**src/rtl/mem_arb_pkg.sv**
```systemverilog
// Shared encodings and default widths for the unified-memory arbiter and the datapath memory mux.
package mem_arb_pkg;

  localparam int unsigned DEF_ADDR_W = 16;
  localparam int unsigned DEF_DATA_W = 16;

  typedef enum logic {
    IDLE    = 1'b0,
    RD_WAIT = 1'b1
  } arb_state_t;

  typedef enum logic {
    OWN_CPU = 1'b0,
    OWN_DMA = 1'b1
  } owner_t;

endpackage

```
**src/rtl/mem_port_arbiter_if.sv**
```systemverilog
// CPU, DMA and memory-macro signals of the arbiter; master = requesters and memory, slave = arbiter.
interface mem_port_arbiter_if
  import mem_arb_pkg::*;
#(
  parameter int unsigned ADDR_W = DEF_ADDR_W,
  parameter int unsigned DATA_W = DEF_DATA_W
);
  logic              cpu_req;
  logic              cpu_we;
  logic [ADDR_W-1:0] cpu_addr;
  logic [DATA_W-1:0] cpu_wdata;
  logic              cpu_gnt;
  logic              cpu_rvalid;
  logic [DATA_W-1:0] cpu_rdata;

  logic              dma_req;
  logic              dma_we;
  logic [ADDR_W-1:0] dma_addr;
  logic [DATA_W-1:0] dma_wdata;
  logic              dma_gnt;
  logic              dma_rvalid;
  logic [DATA_W-1:0] dma_rdata;

  logic              mem_en;
  logic              mem_we;
  logic [ADDR_W-1:0] mem_addr;
  logic [DATA_W-1:0] mem_wdata;
  logic [DATA_W-1:0] mem_rdata;

  logic              busy;

  modport master (
    output cpu_req, cpu_we, cpu_addr, cpu_wdata,
    input  cpu_gnt, cpu_rvalid, cpu_rdata,
    output dma_req, dma_we, dma_addr, dma_wdata,
    input  dma_gnt, dma_rvalid, dma_rdata,
    input  mem_en, mem_we, mem_addr, mem_wdata,
    output mem_rdata,
    input  busy
  );

  modport slave (
    input  cpu_req, cpu_we, cpu_addr, cpu_wdata,
    output cpu_gnt, cpu_rvalid, cpu_rdata,
    input  dma_req, dma_we, dma_addr, dma_wdata,
    output dma_gnt, dma_rvalid, dma_rdata,
    output mem_en, mem_we, mem_addr, mem_wdata,
    input  mem_rdata,
    output busy
  );

endinterface

```
**src/rtl/mem_arb_rd_tracker.sv**
```systemverilog
// Read-latency tracker: counts MEM_LAT cycles per issued read and steers mem_rdata to the owning port.
// arb_open is high in IDLE and on the final latency cycle, so a new access may overlap the read return.
module mem_arb_rd_tracker
  import mem_arb_pkg::*;
#(
  parameter int unsigned DATA_W  = DEF_DATA_W,
  parameter int unsigned MEM_LAT = 1
) (
  input  logic              CLK,
  input  logic              Reset,
  input  logic              rd_issue,
  input  owner_t            rd_owner,
  input  logic [DATA_W-1:0] mem_rdata,
  output logic              arb_open,
  output logic              busy,
  output logic              cpu_rvalid,
  output logic [DATA_W-1:0] cpu_rdata,
  output logic              dma_rvalid,
  output logic [DATA_W-1:0] dma_rdata
);

  arb_state_t state_q, state_d;
  logic [2:0] lat_q, lat_d;
  owner_t     own_q, own_d;
  logic       rd_last;

  assign rd_last = (state_q == RD_WAIT) && (lat_q == 3'd1);

  always_ff @(posedge CLK or posedge Reset) begin
    if (Reset) begin
      state_q <= IDLE;
      lat_q   <= 3'd0;
      own_q   <= OWN_CPU;
    end else begin
      state_q <= state_d;
      lat_q   <= lat_d;
      own_q   <= own_d;
    end
  end

  always_comb begin
    state_d = state_q;
    lat_d   = lat_q;
    own_d   = own_q;
    case (state_q)
      IDLE: begin
        if (rd_issue) begin
          state_d = RD_WAIT;
          lat_d   = 3'(MEM_LAT);
          own_d   = rd_owner;
        end
      end
      RD_WAIT: begin
        lat_d = lat_q - 3'd1;
        if (rd_last) begin
          // Final cycle doubles as an arbitration slot: reload on a new read
          if (rd_issue) begin
            lat_d = 3'(MEM_LAT);
            own_d = rd_owner;
          end else begin
            state_d = IDLE;
            lat_d   = 3'd0;
          end
        end
      end
      default: begin
        state_d = IDLE;
        lat_d   = 3'd0;
      end
    endcase
  end

  assign arb_open   = (state_q == IDLE) || rd_last;
  assign busy       = (state_q == RD_WAIT);
  assign cpu_rvalid = rd_last && (own_q == OWN_CPU);
  assign dma_rvalid = rd_last && (own_q == OWN_DMA);
  assign cpu_rdata  = cpu_rvalid ? mem_rdata : '0;
  assign dma_rdata  = dma_rvalid ? mem_rdata : '0;

endmodule

```
**src/rtl/mem_port_arbiter.sv**
```systemverilog
// CPU-priority arbiter for the single-port unified memory; grant and access issue in the same cycle, reads return MEM_LAT later.
// Losing/blocked requester holds req until its gnt; `MEM_ARB_STARVE_EN forces a DMA win after STARVE_LIM wait cycles.
module mem_port_arbiter
  import mem_arb_pkg::*;
#(
  parameter int unsigned ADDR_W     = DEF_ADDR_W,
  parameter int unsigned DATA_W     = DEF_DATA_W,
  parameter int unsigned MEM_LAT    = 1,
  parameter int unsigned STARVE_LIM = 8
) (
  input logic               CLK,
  input logic               Reset,
  mem_port_arbiter_if.slave bus
);

  logic              arb_open;
  logic              grant_ok;
  logic              cpu_win;
  logic              dma_win;
  logic              dma_force;
  logic              rd_issue;
  owner_t            rd_owner;
  logic              sel_we;
  logic [ADDR_W-1:0] sel_addr;
  logic [DATA_W-1:0] sel_wdata;

  if (MEM_LAT < 1 || MEM_LAT > 4 || STARVE_LIM < 1) begin : g_param_chk
    $error("mem_port_arbiter: MEM_LAT must be 1..4 and STARVE_LIM at least 1");
  end

`ifdef MEM_ARB_STARVE_EN
  localparam int unsigned WAIT_W = $clog2(STARVE_LIM + 1);
  logic [WAIT_W-1:0] wait_q;

  always_ff @(posedge CLK or posedge Reset) begin
    if (Reset) begin
      wait_q <= '0;
    end else if (!bus.dma_req || dma_win) begin
      wait_q <= '0;
    end else if (wait_q != WAIT_W'(STARVE_LIM)) begin
      wait_q <= wait_q + 1'b1;
    end
  end

  assign dma_force = bus.dma_req && (wait_q == WAIT_W'(STARVE_LIM));
`else
  assign dma_force = 1'b0;
`endif

  // Grants are masked during reset so every output is quiet while Reset is high
  assign grant_ok = arb_open & ~Reset;
  assign cpu_win  = grant_ok & bus.cpu_req & ~dma_force;
  assign dma_win  = grant_ok & bus.dma_req & ~cpu_win;

  always_comb begin
    sel_we    = 1'b0;
    sel_addr  = '0;
    sel_wdata = '0;
    if (cpu_win) begin
      sel_we    = bus.cpu_we;
      sel_addr  = bus.cpu_addr;
      sel_wdata = bus.cpu_wdata;
    end else if (dma_win) begin
      sel_we    = bus.dma_we;
      sel_addr  = bus.dma_addr;
      sel_wdata = bus.dma_wdata;
    end
  end

  assign bus.cpu_gnt   = cpu_win;
  assign bus.dma_gnt   = dma_win;
  assign bus.mem_en    = cpu_win | dma_win;
  assign bus.mem_we    = sel_we;
  assign bus.mem_addr  = sel_addr;
  assign bus.mem_wdata = sel_wdata;

  assign rd_issue = (cpu_win | dma_win) & ~sel_we;
  assign rd_owner = dma_win ? OWN_DMA : OWN_CPU;

  mem_arb_rd_tracker #(
    .DATA_W  (DATA_W),
    .MEM_LAT (MEM_LAT)
  ) u_rd_tracker (
    .CLK        (CLK),
    .Reset      (Reset),
    .rd_issue   (rd_issue),
    .rd_owner   (rd_owner),
    .mem_rdata  (bus.mem_rdata),
    .arb_open   (arb_open),
    .busy       (bus.busy),
    .cpu_rvalid (bus.cpu_rvalid),
    .cpu_rdata  (bus.cpu_rdata),
    .dma_rvalid (bus.dma_rvalid),
    .dma_rdata  (bus.dma_rdata)
  );

endmodule

```
**src/flat_wrapper.sv**
```systemverilog
// flat-port wrapper written by rule: the top's interface ports become plain ports
module mem_port_arbiter_flat import mem_arb_pkg::*;
#(
  parameter int unsigned ADDR_W     = DEF_ADDR_W,
  parameter int unsigned DATA_W     = DEF_DATA_W,
  parameter int unsigned MEM_LAT    = 1,
  parameter int unsigned STARVE_LIM = 8
)
  (CLK, Reset, bus_cpu_req, bus_cpu_we, bus_cpu_addr, bus_cpu_wdata, bus_cpu_gnt, bus_cpu_rvalid, bus_cpu_rdata, bus_dma_req, bus_dma_we, bus_dma_addr, bus_dma_wdata, bus_dma_gnt, bus_dma_rvalid, bus_dma_rdata, bus_mem_en, bus_mem_we, bus_mem_addr, bus_mem_wdata, bus_mem_rdata, bus_busy);
  mem_port_arbiter_if #(.ADDR_W(ADDR_W), .DATA_W(DATA_W)) bus_i ();
  input logic CLK;
  input logic Reset;
  input wire logic [$bits(bus_i.cpu_req)-1:0] bus_cpu_req;
  input wire logic [$bits(bus_i.cpu_we)-1:0] bus_cpu_we;
  input wire logic [$bits(bus_i.cpu_addr)-1:0] bus_cpu_addr;
  input wire logic [$bits(bus_i.cpu_wdata)-1:0] bus_cpu_wdata;
  output wire logic [$bits(bus_i.cpu_gnt)-1:0] bus_cpu_gnt;
  output wire logic [$bits(bus_i.cpu_rvalid)-1:0] bus_cpu_rvalid;
  output wire logic [$bits(bus_i.cpu_rdata)-1:0] bus_cpu_rdata;
  input wire logic [$bits(bus_i.dma_req)-1:0] bus_dma_req;
  input wire logic [$bits(bus_i.dma_we)-1:0] bus_dma_we;
  input wire logic [$bits(bus_i.dma_addr)-1:0] bus_dma_addr;
  input wire logic [$bits(bus_i.dma_wdata)-1:0] bus_dma_wdata;
  output wire logic [$bits(bus_i.dma_gnt)-1:0] bus_dma_gnt;
  output wire logic [$bits(bus_i.dma_rvalid)-1:0] bus_dma_rvalid;
  output wire logic [$bits(bus_i.dma_rdata)-1:0] bus_dma_rdata;
  output wire logic [$bits(bus_i.mem_en)-1:0] bus_mem_en;
  output wire logic [$bits(bus_i.mem_we)-1:0] bus_mem_we;
  output wire logic [$bits(bus_i.mem_addr)-1:0] bus_mem_addr;
  output wire logic [$bits(bus_i.mem_wdata)-1:0] bus_mem_wdata;
  input wire logic [$bits(bus_i.mem_rdata)-1:0] bus_mem_rdata;
  output wire logic [$bits(bus_i.busy)-1:0] bus_busy;
  assign bus_i.cpu_req = bus_cpu_req;
  assign bus_i.cpu_we = bus_cpu_we;
  assign bus_i.cpu_addr = bus_cpu_addr;
  assign bus_i.cpu_wdata = bus_cpu_wdata;
  assign bus_cpu_gnt = bus_i.cpu_gnt;
  assign bus_cpu_rvalid = bus_i.cpu_rvalid;
  assign bus_cpu_rdata = bus_i.cpu_rdata;
  assign bus_i.dma_req = bus_dma_req;
  assign bus_i.dma_we = bus_dma_we;
  assign bus_i.dma_addr = bus_dma_addr;
  assign bus_i.dma_wdata = bus_dma_wdata;
  assign bus_dma_gnt = bus_i.dma_gnt;
  assign bus_dma_rvalid = bus_i.dma_rvalid;
  assign bus_dma_rdata = bus_i.dma_rdata;
  assign bus_mem_en = bus_i.mem_en;
  assign bus_mem_we = bus_i.mem_we;
  assign bus_mem_addr = bus_i.mem_addr;
  assign bus_mem_wdata = bus_i.mem_wdata;
  assign bus_i.mem_rdata = bus_mem_rdata;
  assign bus_busy = bus_i.busy;
  mem_port_arbiter #(.ADDR_W(ADDR_W), .DATA_W(DATA_W), .MEM_LAT(MEM_LAT), .STARVE_LIM(STARVE_LIM)) u_core (.CLK(CLK), .Reset(Reset), .bus(bus_i));
endmodule
```
**config.mk**
```make
export PLATFORM = ihp-sg13g2
export DESIGN_NAME = mem_port_arbiter_flat
export DESIGN_NICKNAME = d
export VERILOG_FILES = /design/src/rtl/mem_arb_pkg.sv /design/src/rtl/mem_port_arbiter_if.sv /design/src/rtl/mem_arb_rd_tracker.sv /design/src/rtl/mem_port_arbiter.sv /design/src/flat_wrapper.sv
export SDC_FILE = /design/constraint.sdc
export NUM_CORES = 1
export LEC_CHECK = 0
export BUFFER_PORTS_ARGS = -buffer_cell sg13g2_buf_1
export CORE_MARGIN = 25
export CORE_UTILIZATION = 32
export CTS_CLUSTER_SIZE = 8
export DETAILED_ROUTE_END_ITERATION = 10
export PLACE_DENSITY_LB_ADDON = 0.2
export SYNTH_ARGS = -nofsm -noshare
export SYNTH_HDL_FRONTEND = slang
export SYNTH_SLANG_ARGS = --single-unit
```
**constraint.sdc**
```tcl
create_clock -name CLK -period 1.1 [get_ports CLK]
set_input_delay 0.055 -clock CLK [delete_from_list [all_inputs] [get_ports CLK]]
set_output_delay 0.055 -clock CLK [all_outputs]
set_load 0.005 [all_outputs]
```
# Yosys cells after proc, flatten, opt, wreduce, memory -nomap -nowiden
# Cells that the tools add are included.
[word_totals]
elab_cells = 41
input_bits = 86
reg_bits = 5
[classes]
n_bitwise = 11
muxes = 19
add_sub_neg = 1
eq_ne = 3
n_reduce_logical = 4
[op_table]
columns = ["cell", "count"]
rows = [
  ["$mux W16", 6],
  ["$mux W1", 8],
  ["$mux W3", 2],
  ["$pmux W3 S2", 1],
  ["$and A1 B1 Y1", 5],
  ["$not A1 Y1", 5],
  ["$ne A2 B1 Y1 const B", 2],
  ["$pmux W1 S2", 2],
  ["$eq A3 B1 Y1 const B", 1],
  ["$logic_and A1 B1 Y1", 3],
  ["$sub A3 B1 Y3 const B", 1],
  ["$logic_or A1 B1 Y1", 1],
  ["$or A1 B1 Y1", 1],
]

# Depth between registers and ports, before layout
[depth]
depth_word = 14
mapped_depth = 5

# Hierarchy
# From an unflattened synthesis, not the netlist that was laid out.
[hier_totals]
cells_unflattened = 151
area_unflattened_um2 = 1847.6
[modules_own_cells]
columns = ["mod", "instances", "seq_area_each_um2", "area_each_um2", "cells_each"]
rows = [
  ["mem_port_arbiter", 1, 0.0, 994.9, 88],
  ["mem_arb_rd_tracker", 1, 244.9, 852.7, 63],
]

# Worst setup path after synthesis
# OpenSTA, ideal clock, no wires.
[synth_timing]
kind = "reg-to-output"
from = "register u_core.u_rd_tracker.state_q, in the netlist u_core.u_rd_tracker.busy"
to = "output bus_cpu_rdata[10]"
path_buffers = 1
t_arrival_ps = 783
slack_ps = 262
required_time_ps = 1045
path_stages_with_launch = 5
cell_sequence = "dfrbpq_1 > nand2_2 > nor4_2 > buf_8 > and2_1"
[synth_between]
elab_chain_len = 3
[synth_lines]
columns = ["element", "line", "rtl"]
rows = [
  ["start: declaration", "mem_arb_rd_tracker.sv:22", "arb_state_t state_q, state_d;"],
  ["start signal: assignment", "mem_arb_rd_tracker.sv:35", "state_q <= state_d;"],
  ["$logic_and A1 B1 Y1", "mem_arb_rd_tracker.sv:27", "assign rd_last = (state_q == RD_WAIT) && (lat_q == 3'd1);"],
  ["$logic_and A1 B1 Y1", "mem_arb_rd_tracker.sv:75", "assign cpu_rvalid = rd_last && (own_q == OWN_CPU);"],
  ["via bus_cpu_rvalid", "flat_wrapper.sv:18", "output wire logic [$bits(bus_i.cpu_rvalid)-1:0] bus_cpu_rvalid;"],
  ["$mux W16", "mem_arb_rd_tracker.sv:77", "assign cpu_rdata = cpu_rvalid ? mem_rdata : '0;"],
  ["end: declaration", "flat_wrapper.sv:19", "output wire logic [$bits(bus_i.cpu_rdata)-1:0] bus_cpu_rdata;"],
]
# The timed path passes the listed nets, and every way through them passes these cells.

# Worst setup path after layout
[layout_timing]
from = "register u_core.u_rd_tracker.state_q, in the netlist u_core.u_rd_tracker.busy"
to = "output bus_mem_wdata[8]"
[layout_between]
elab_chain_len = 8
elab_cells_between_ends = 10
cone_classes = "mux (2); bitwise (6); reduce/logical (2)"
[layout_lines]
columns = ["element", "line", "rtl"]
rows = [
  ["$logic_and A1 B1 Y1 / $not A1 Y1 (equally long branches)", "-", ""],
  ["$logic_or A1 B1 Y1 (*)", "mem_arb_rd_tracker.sv:73", "assign arb_open = (state_q == IDLE) || rd_last;"],
  ["$and A1 B1 Y1 (*)", "mem_port_arbiter.sv:51", "assign grant_ok = arb_open & ~Reset;"],
  ["$and A1 B1 Y1", "mem_port_arbiter.sv:52", "assign cpu_win = grant_ok & bus.cpu_req & ~dma_force;"],
  ["$not A1 Y1", "mem_port_arbiter.sv:53", "assign dma_win = grant_ok & bus.dma_req & ~cpu_win;"],
  ["$and A1 B1 Y1", "mem_port_arbiter.sv:53", ""],
  ["$mux W16", "mem_port_arbiter.sv:63", "end else if (dma_win) begin"],
  ["$mux W16 (*)", "mem_port_arbiter.sv:59", "if (cpu_win) begin"],
  ["end: declaration", "flat_wrapper.sv:30", "output wire logic [$bits(bus_i.mem_wdata)-1:0] bus_mem_wdata;"],
]
# Mark *: on every way between the ends. The rest lies on a longest branch, timed or not.

==> flow_metrics.env <==
export IMPL_area_growth_pct=86.82
export IMPL_cts_hold_buf=0
export IMPL_fmax_mhz=947.8
export IMPL_p_leak_nw=123.6
export IMPL_cts_tree="done"
export IMPL_synth_area_mm2=0.001597
export IMPL_vias=1641
export IMPL_htree_levels=1
export IMPL_cts_sinks=5
export IMPL_clkTransAtPathRegs_ns=0.03
export IMPL_ys_types=18
export IMPL_grt_pass1_wl_um=11940
export IMPL_dr_max_layer_used="Metal4"
export IMPL_slew_viol_final=0
export IMPL_drt_wl_total_um=8780
export IMPL_synthMuxAreaShare_pct=0
export IMPL_pwr_density_cell_mw_per_mm2=531.2
export IMPL_relSlewSlack_pct=91.80
export IMPL_die_w_um=120.6
export IMPL_ioPinCount=157
export IMPL_drive_gt1_share_pct=12.24
export IMPL_clockRootBuffer="buf_4"
export IMPL_critical_path_max_fanout=6
export IMPL_power_total_mw=1.584
export IMPL_drv_fanout=0
export IMPL_tightestPinTransition_ns=0.2056
export IMPL_die_area_mm2=0.01455
export IMPL_antenna_found_initial=0
export IMPL_fin_skew_ns=0.00004739
export IMPL_post_route_drc_count=0
export IMPL_crit_type="reg -> out"
export IMPL_drt_initial_drc_count=67
export IMPL_grt_max_degree=9
export IMPL_diodes=0
export IMPL_cpMaxStageDelayCell="dfrbpq_2"
export IMPL_synthCells=151
export IMPL_wl_metal2_um=4847
export IMPL_synth_comb_area_leader="simple AND/OR/NAND/NOR gates"
export IMPL_cp_arrival_ns=1.00
export IMPL_avgSynthCellArea_um2=10.57
export IMPL_track_usage_pct=7.787
export IMPL_nets=422
export IMPL_coreArea_mm2=0.004768
export IMPL_synth_compound_area_share_pct=29.94
export IMPL_cap_violations=0
export IMPL_endpoint_kind="primary output"
export IMPL_start_util_pct=33.49
export IMPL_taps=0
export IMPL_vdd_drop_max_v=0.003439
export IMPL_required_ns=1.04
export IMPL_finalCritPeriodShare_pct=95.92
export IMPL_final_cell_mix="164 x buf_1, 37 x a22oi_1, 34 x nor2_1"
export IMPL_grt_pass1_vias=1587
export IMPL_gp_congestion=0.6424
export IMPL_num_rows=18
export IMPL_wl_metal3_um=3682
export IMPL_clkLatencyLatePin_ns=0.16
export IMPL_fin_crit_ns=1.055
export IMPL_clockBufferDepth=2
export IMPL_io_buffers=156
export IMPL_yosys_register_bits=5
export IMPL_yosysSeqAreaShare_pct=15.35
export IMPL_cts_made_buffers=3
export IMPL_ant_nets=0
export IMPL_grt_setup_unrepaired="yes"
export IMPL_die_y_um=120.6
export IMPL_synth_simple_gate_area_share_pct=42.20
export IMPL_firstDrtPassIters=4
export IMPL_hold_viol_final=0
export IMPL_synthXorXnorAreaFrac_pct=0.9099
export IMPL_syn_nets=237
export IMPL_hold_path_class="in -> reg"
export IMPL_fin_util_pct=62.56
export IMPL_status="complete, no violations"
export IMPL_wl_metal4_um=249
export IMPL_final_common_cell="buf_1"
export IMPL_path_cells="buf_1, inv_1, a22oi_1, buf_2, buf_2, nor2_1, buf_1"
export IMPL_wire_per_inst_um=26.21
export IMPL_cp_start_kind="register"
export IMPL_gr_total_overflow=0
export IMPL_max_stage_delay_ns=0.20
export IMPL_setup_viol=0
export IMPL_ys_warn_count=1
export IMPL_vias_per_cell=4.899
export IMPL_hpwl_um=7864
synth_stat cells:
cell type | n | area (um2)
buf_8 | 2 | 47.17
a21oi_1 | 1 | 9.072
a22oi_1 | 37 | 401.4
nor2b_1 | 2 | 18.14
dfrbpq_1 | 5 | 244.9
nor2_1 | 35 | 254.0
nand4_1 | 1 | 10.89
o21ai_1 | 6 | 54.43
and2_1 | 33 | 299.4
a21o_1 | 1 | 12.70
nor3_1 | 2 | 18.14
nand2b_1 | 2 | 18.14
xnor2_1 | 1 | 14.52
inv_1 | 8 | 43.55
nor4_2 | 2 | 43.55
nand2_2 | 1 | 10.89
buf_2 | 4 | 36.29
buf_1 | 8 | 58.06
where the power goes:
part	switching, mW	total, mW	internal [mW]
logic	0.520	0.999	0.480
clock network	0.0476	0.150	0.102
registers	0.0671	0.436	0.368
through the flow:
step                      area, um2  std cells  setup slack (ns)  hold slack [ns]  TNS [ns]
after floorplan                1597        151            0.2624           0.1370         0
after global placement         2772        318            0.1156           0.2680         0
after detailed placement       2772        318            0.1234           0.2768         0
after global routing           2983        335          -0.03449           0.1379   -0.6864
after CTS                      2838        322        0.00003286           0.1119         0
final                          2983        335           0.04492           0.1126         0
critical path, delay by kind of cell (launching register included):
kind	cells	cell delay, ns
AOI/OAI and AO/OA	1	0.12
buffers and inverters	5	0.48
DFF	1	0.20
and+or+nand+nor	1	0.04
final timing paths:
check                                           from                           end  slack, ns  cells past startpoint
setup / recovery            u_core.u_rd_tracker.busy              bus_mem_wdata[8]       0.04                      7
hold / removal                                 Reset      u_core.u_rd_tracker.busy       0.11                      2
setup reg to reg            u_core.u_rd_tracker.busy     u_core.u_rd_tracker.own_q       0.14                      7
hold reg to reg            u_core.u_rd_tracker.own_q     u_core.u_rd_tracker.own_q       0.34                      2
max in group asynchronous                      Reset     u_core.u_rd_tracker.own_q       0.74                      3
min in group asynchronous                      Reset  u_core.u_rd_tracker.lat_q[1]       0.34                      3
registers in the layout (all words and copies together) (netlist names):
register / flops
u_core.u_rd_tracker.own_q: 1
u_core.u_rd_tracker.busy: 1
u_core.u_rd_tracker.lat_q: 3
cell families (layout without fill, tap and decap cells):
group,after synthesis,in the layout
buf+inv,22,206
compound gates,45,45
flops,5,5
simple gates,78,78
xor+xnor,1,1
cell type report:
type	count	area (um2)
repair buffers	194	1468
fillers	297	1785
flip-flops and latches	5	252.2
clock buffers	3	43.55
clock inverters	1	5.443
inverters	8	43.55
multi-input cells	124	1170
metal layers:
layer,vias to the layer above,GRT usage (%)
Metal1,897,-
Metal3,28,11.69
Metal2,716,20.50
Metal4,0,0
Metal5,-,0
timing repair:
action	4_1_cts	5_1_grt
setup buffers	0	13
pin swaps	0	14
setup endpoints to repair	48	48
gates resized for setup	8	26
cloned	0	0
Note: power is estimated with default switching activity, not from simulation.
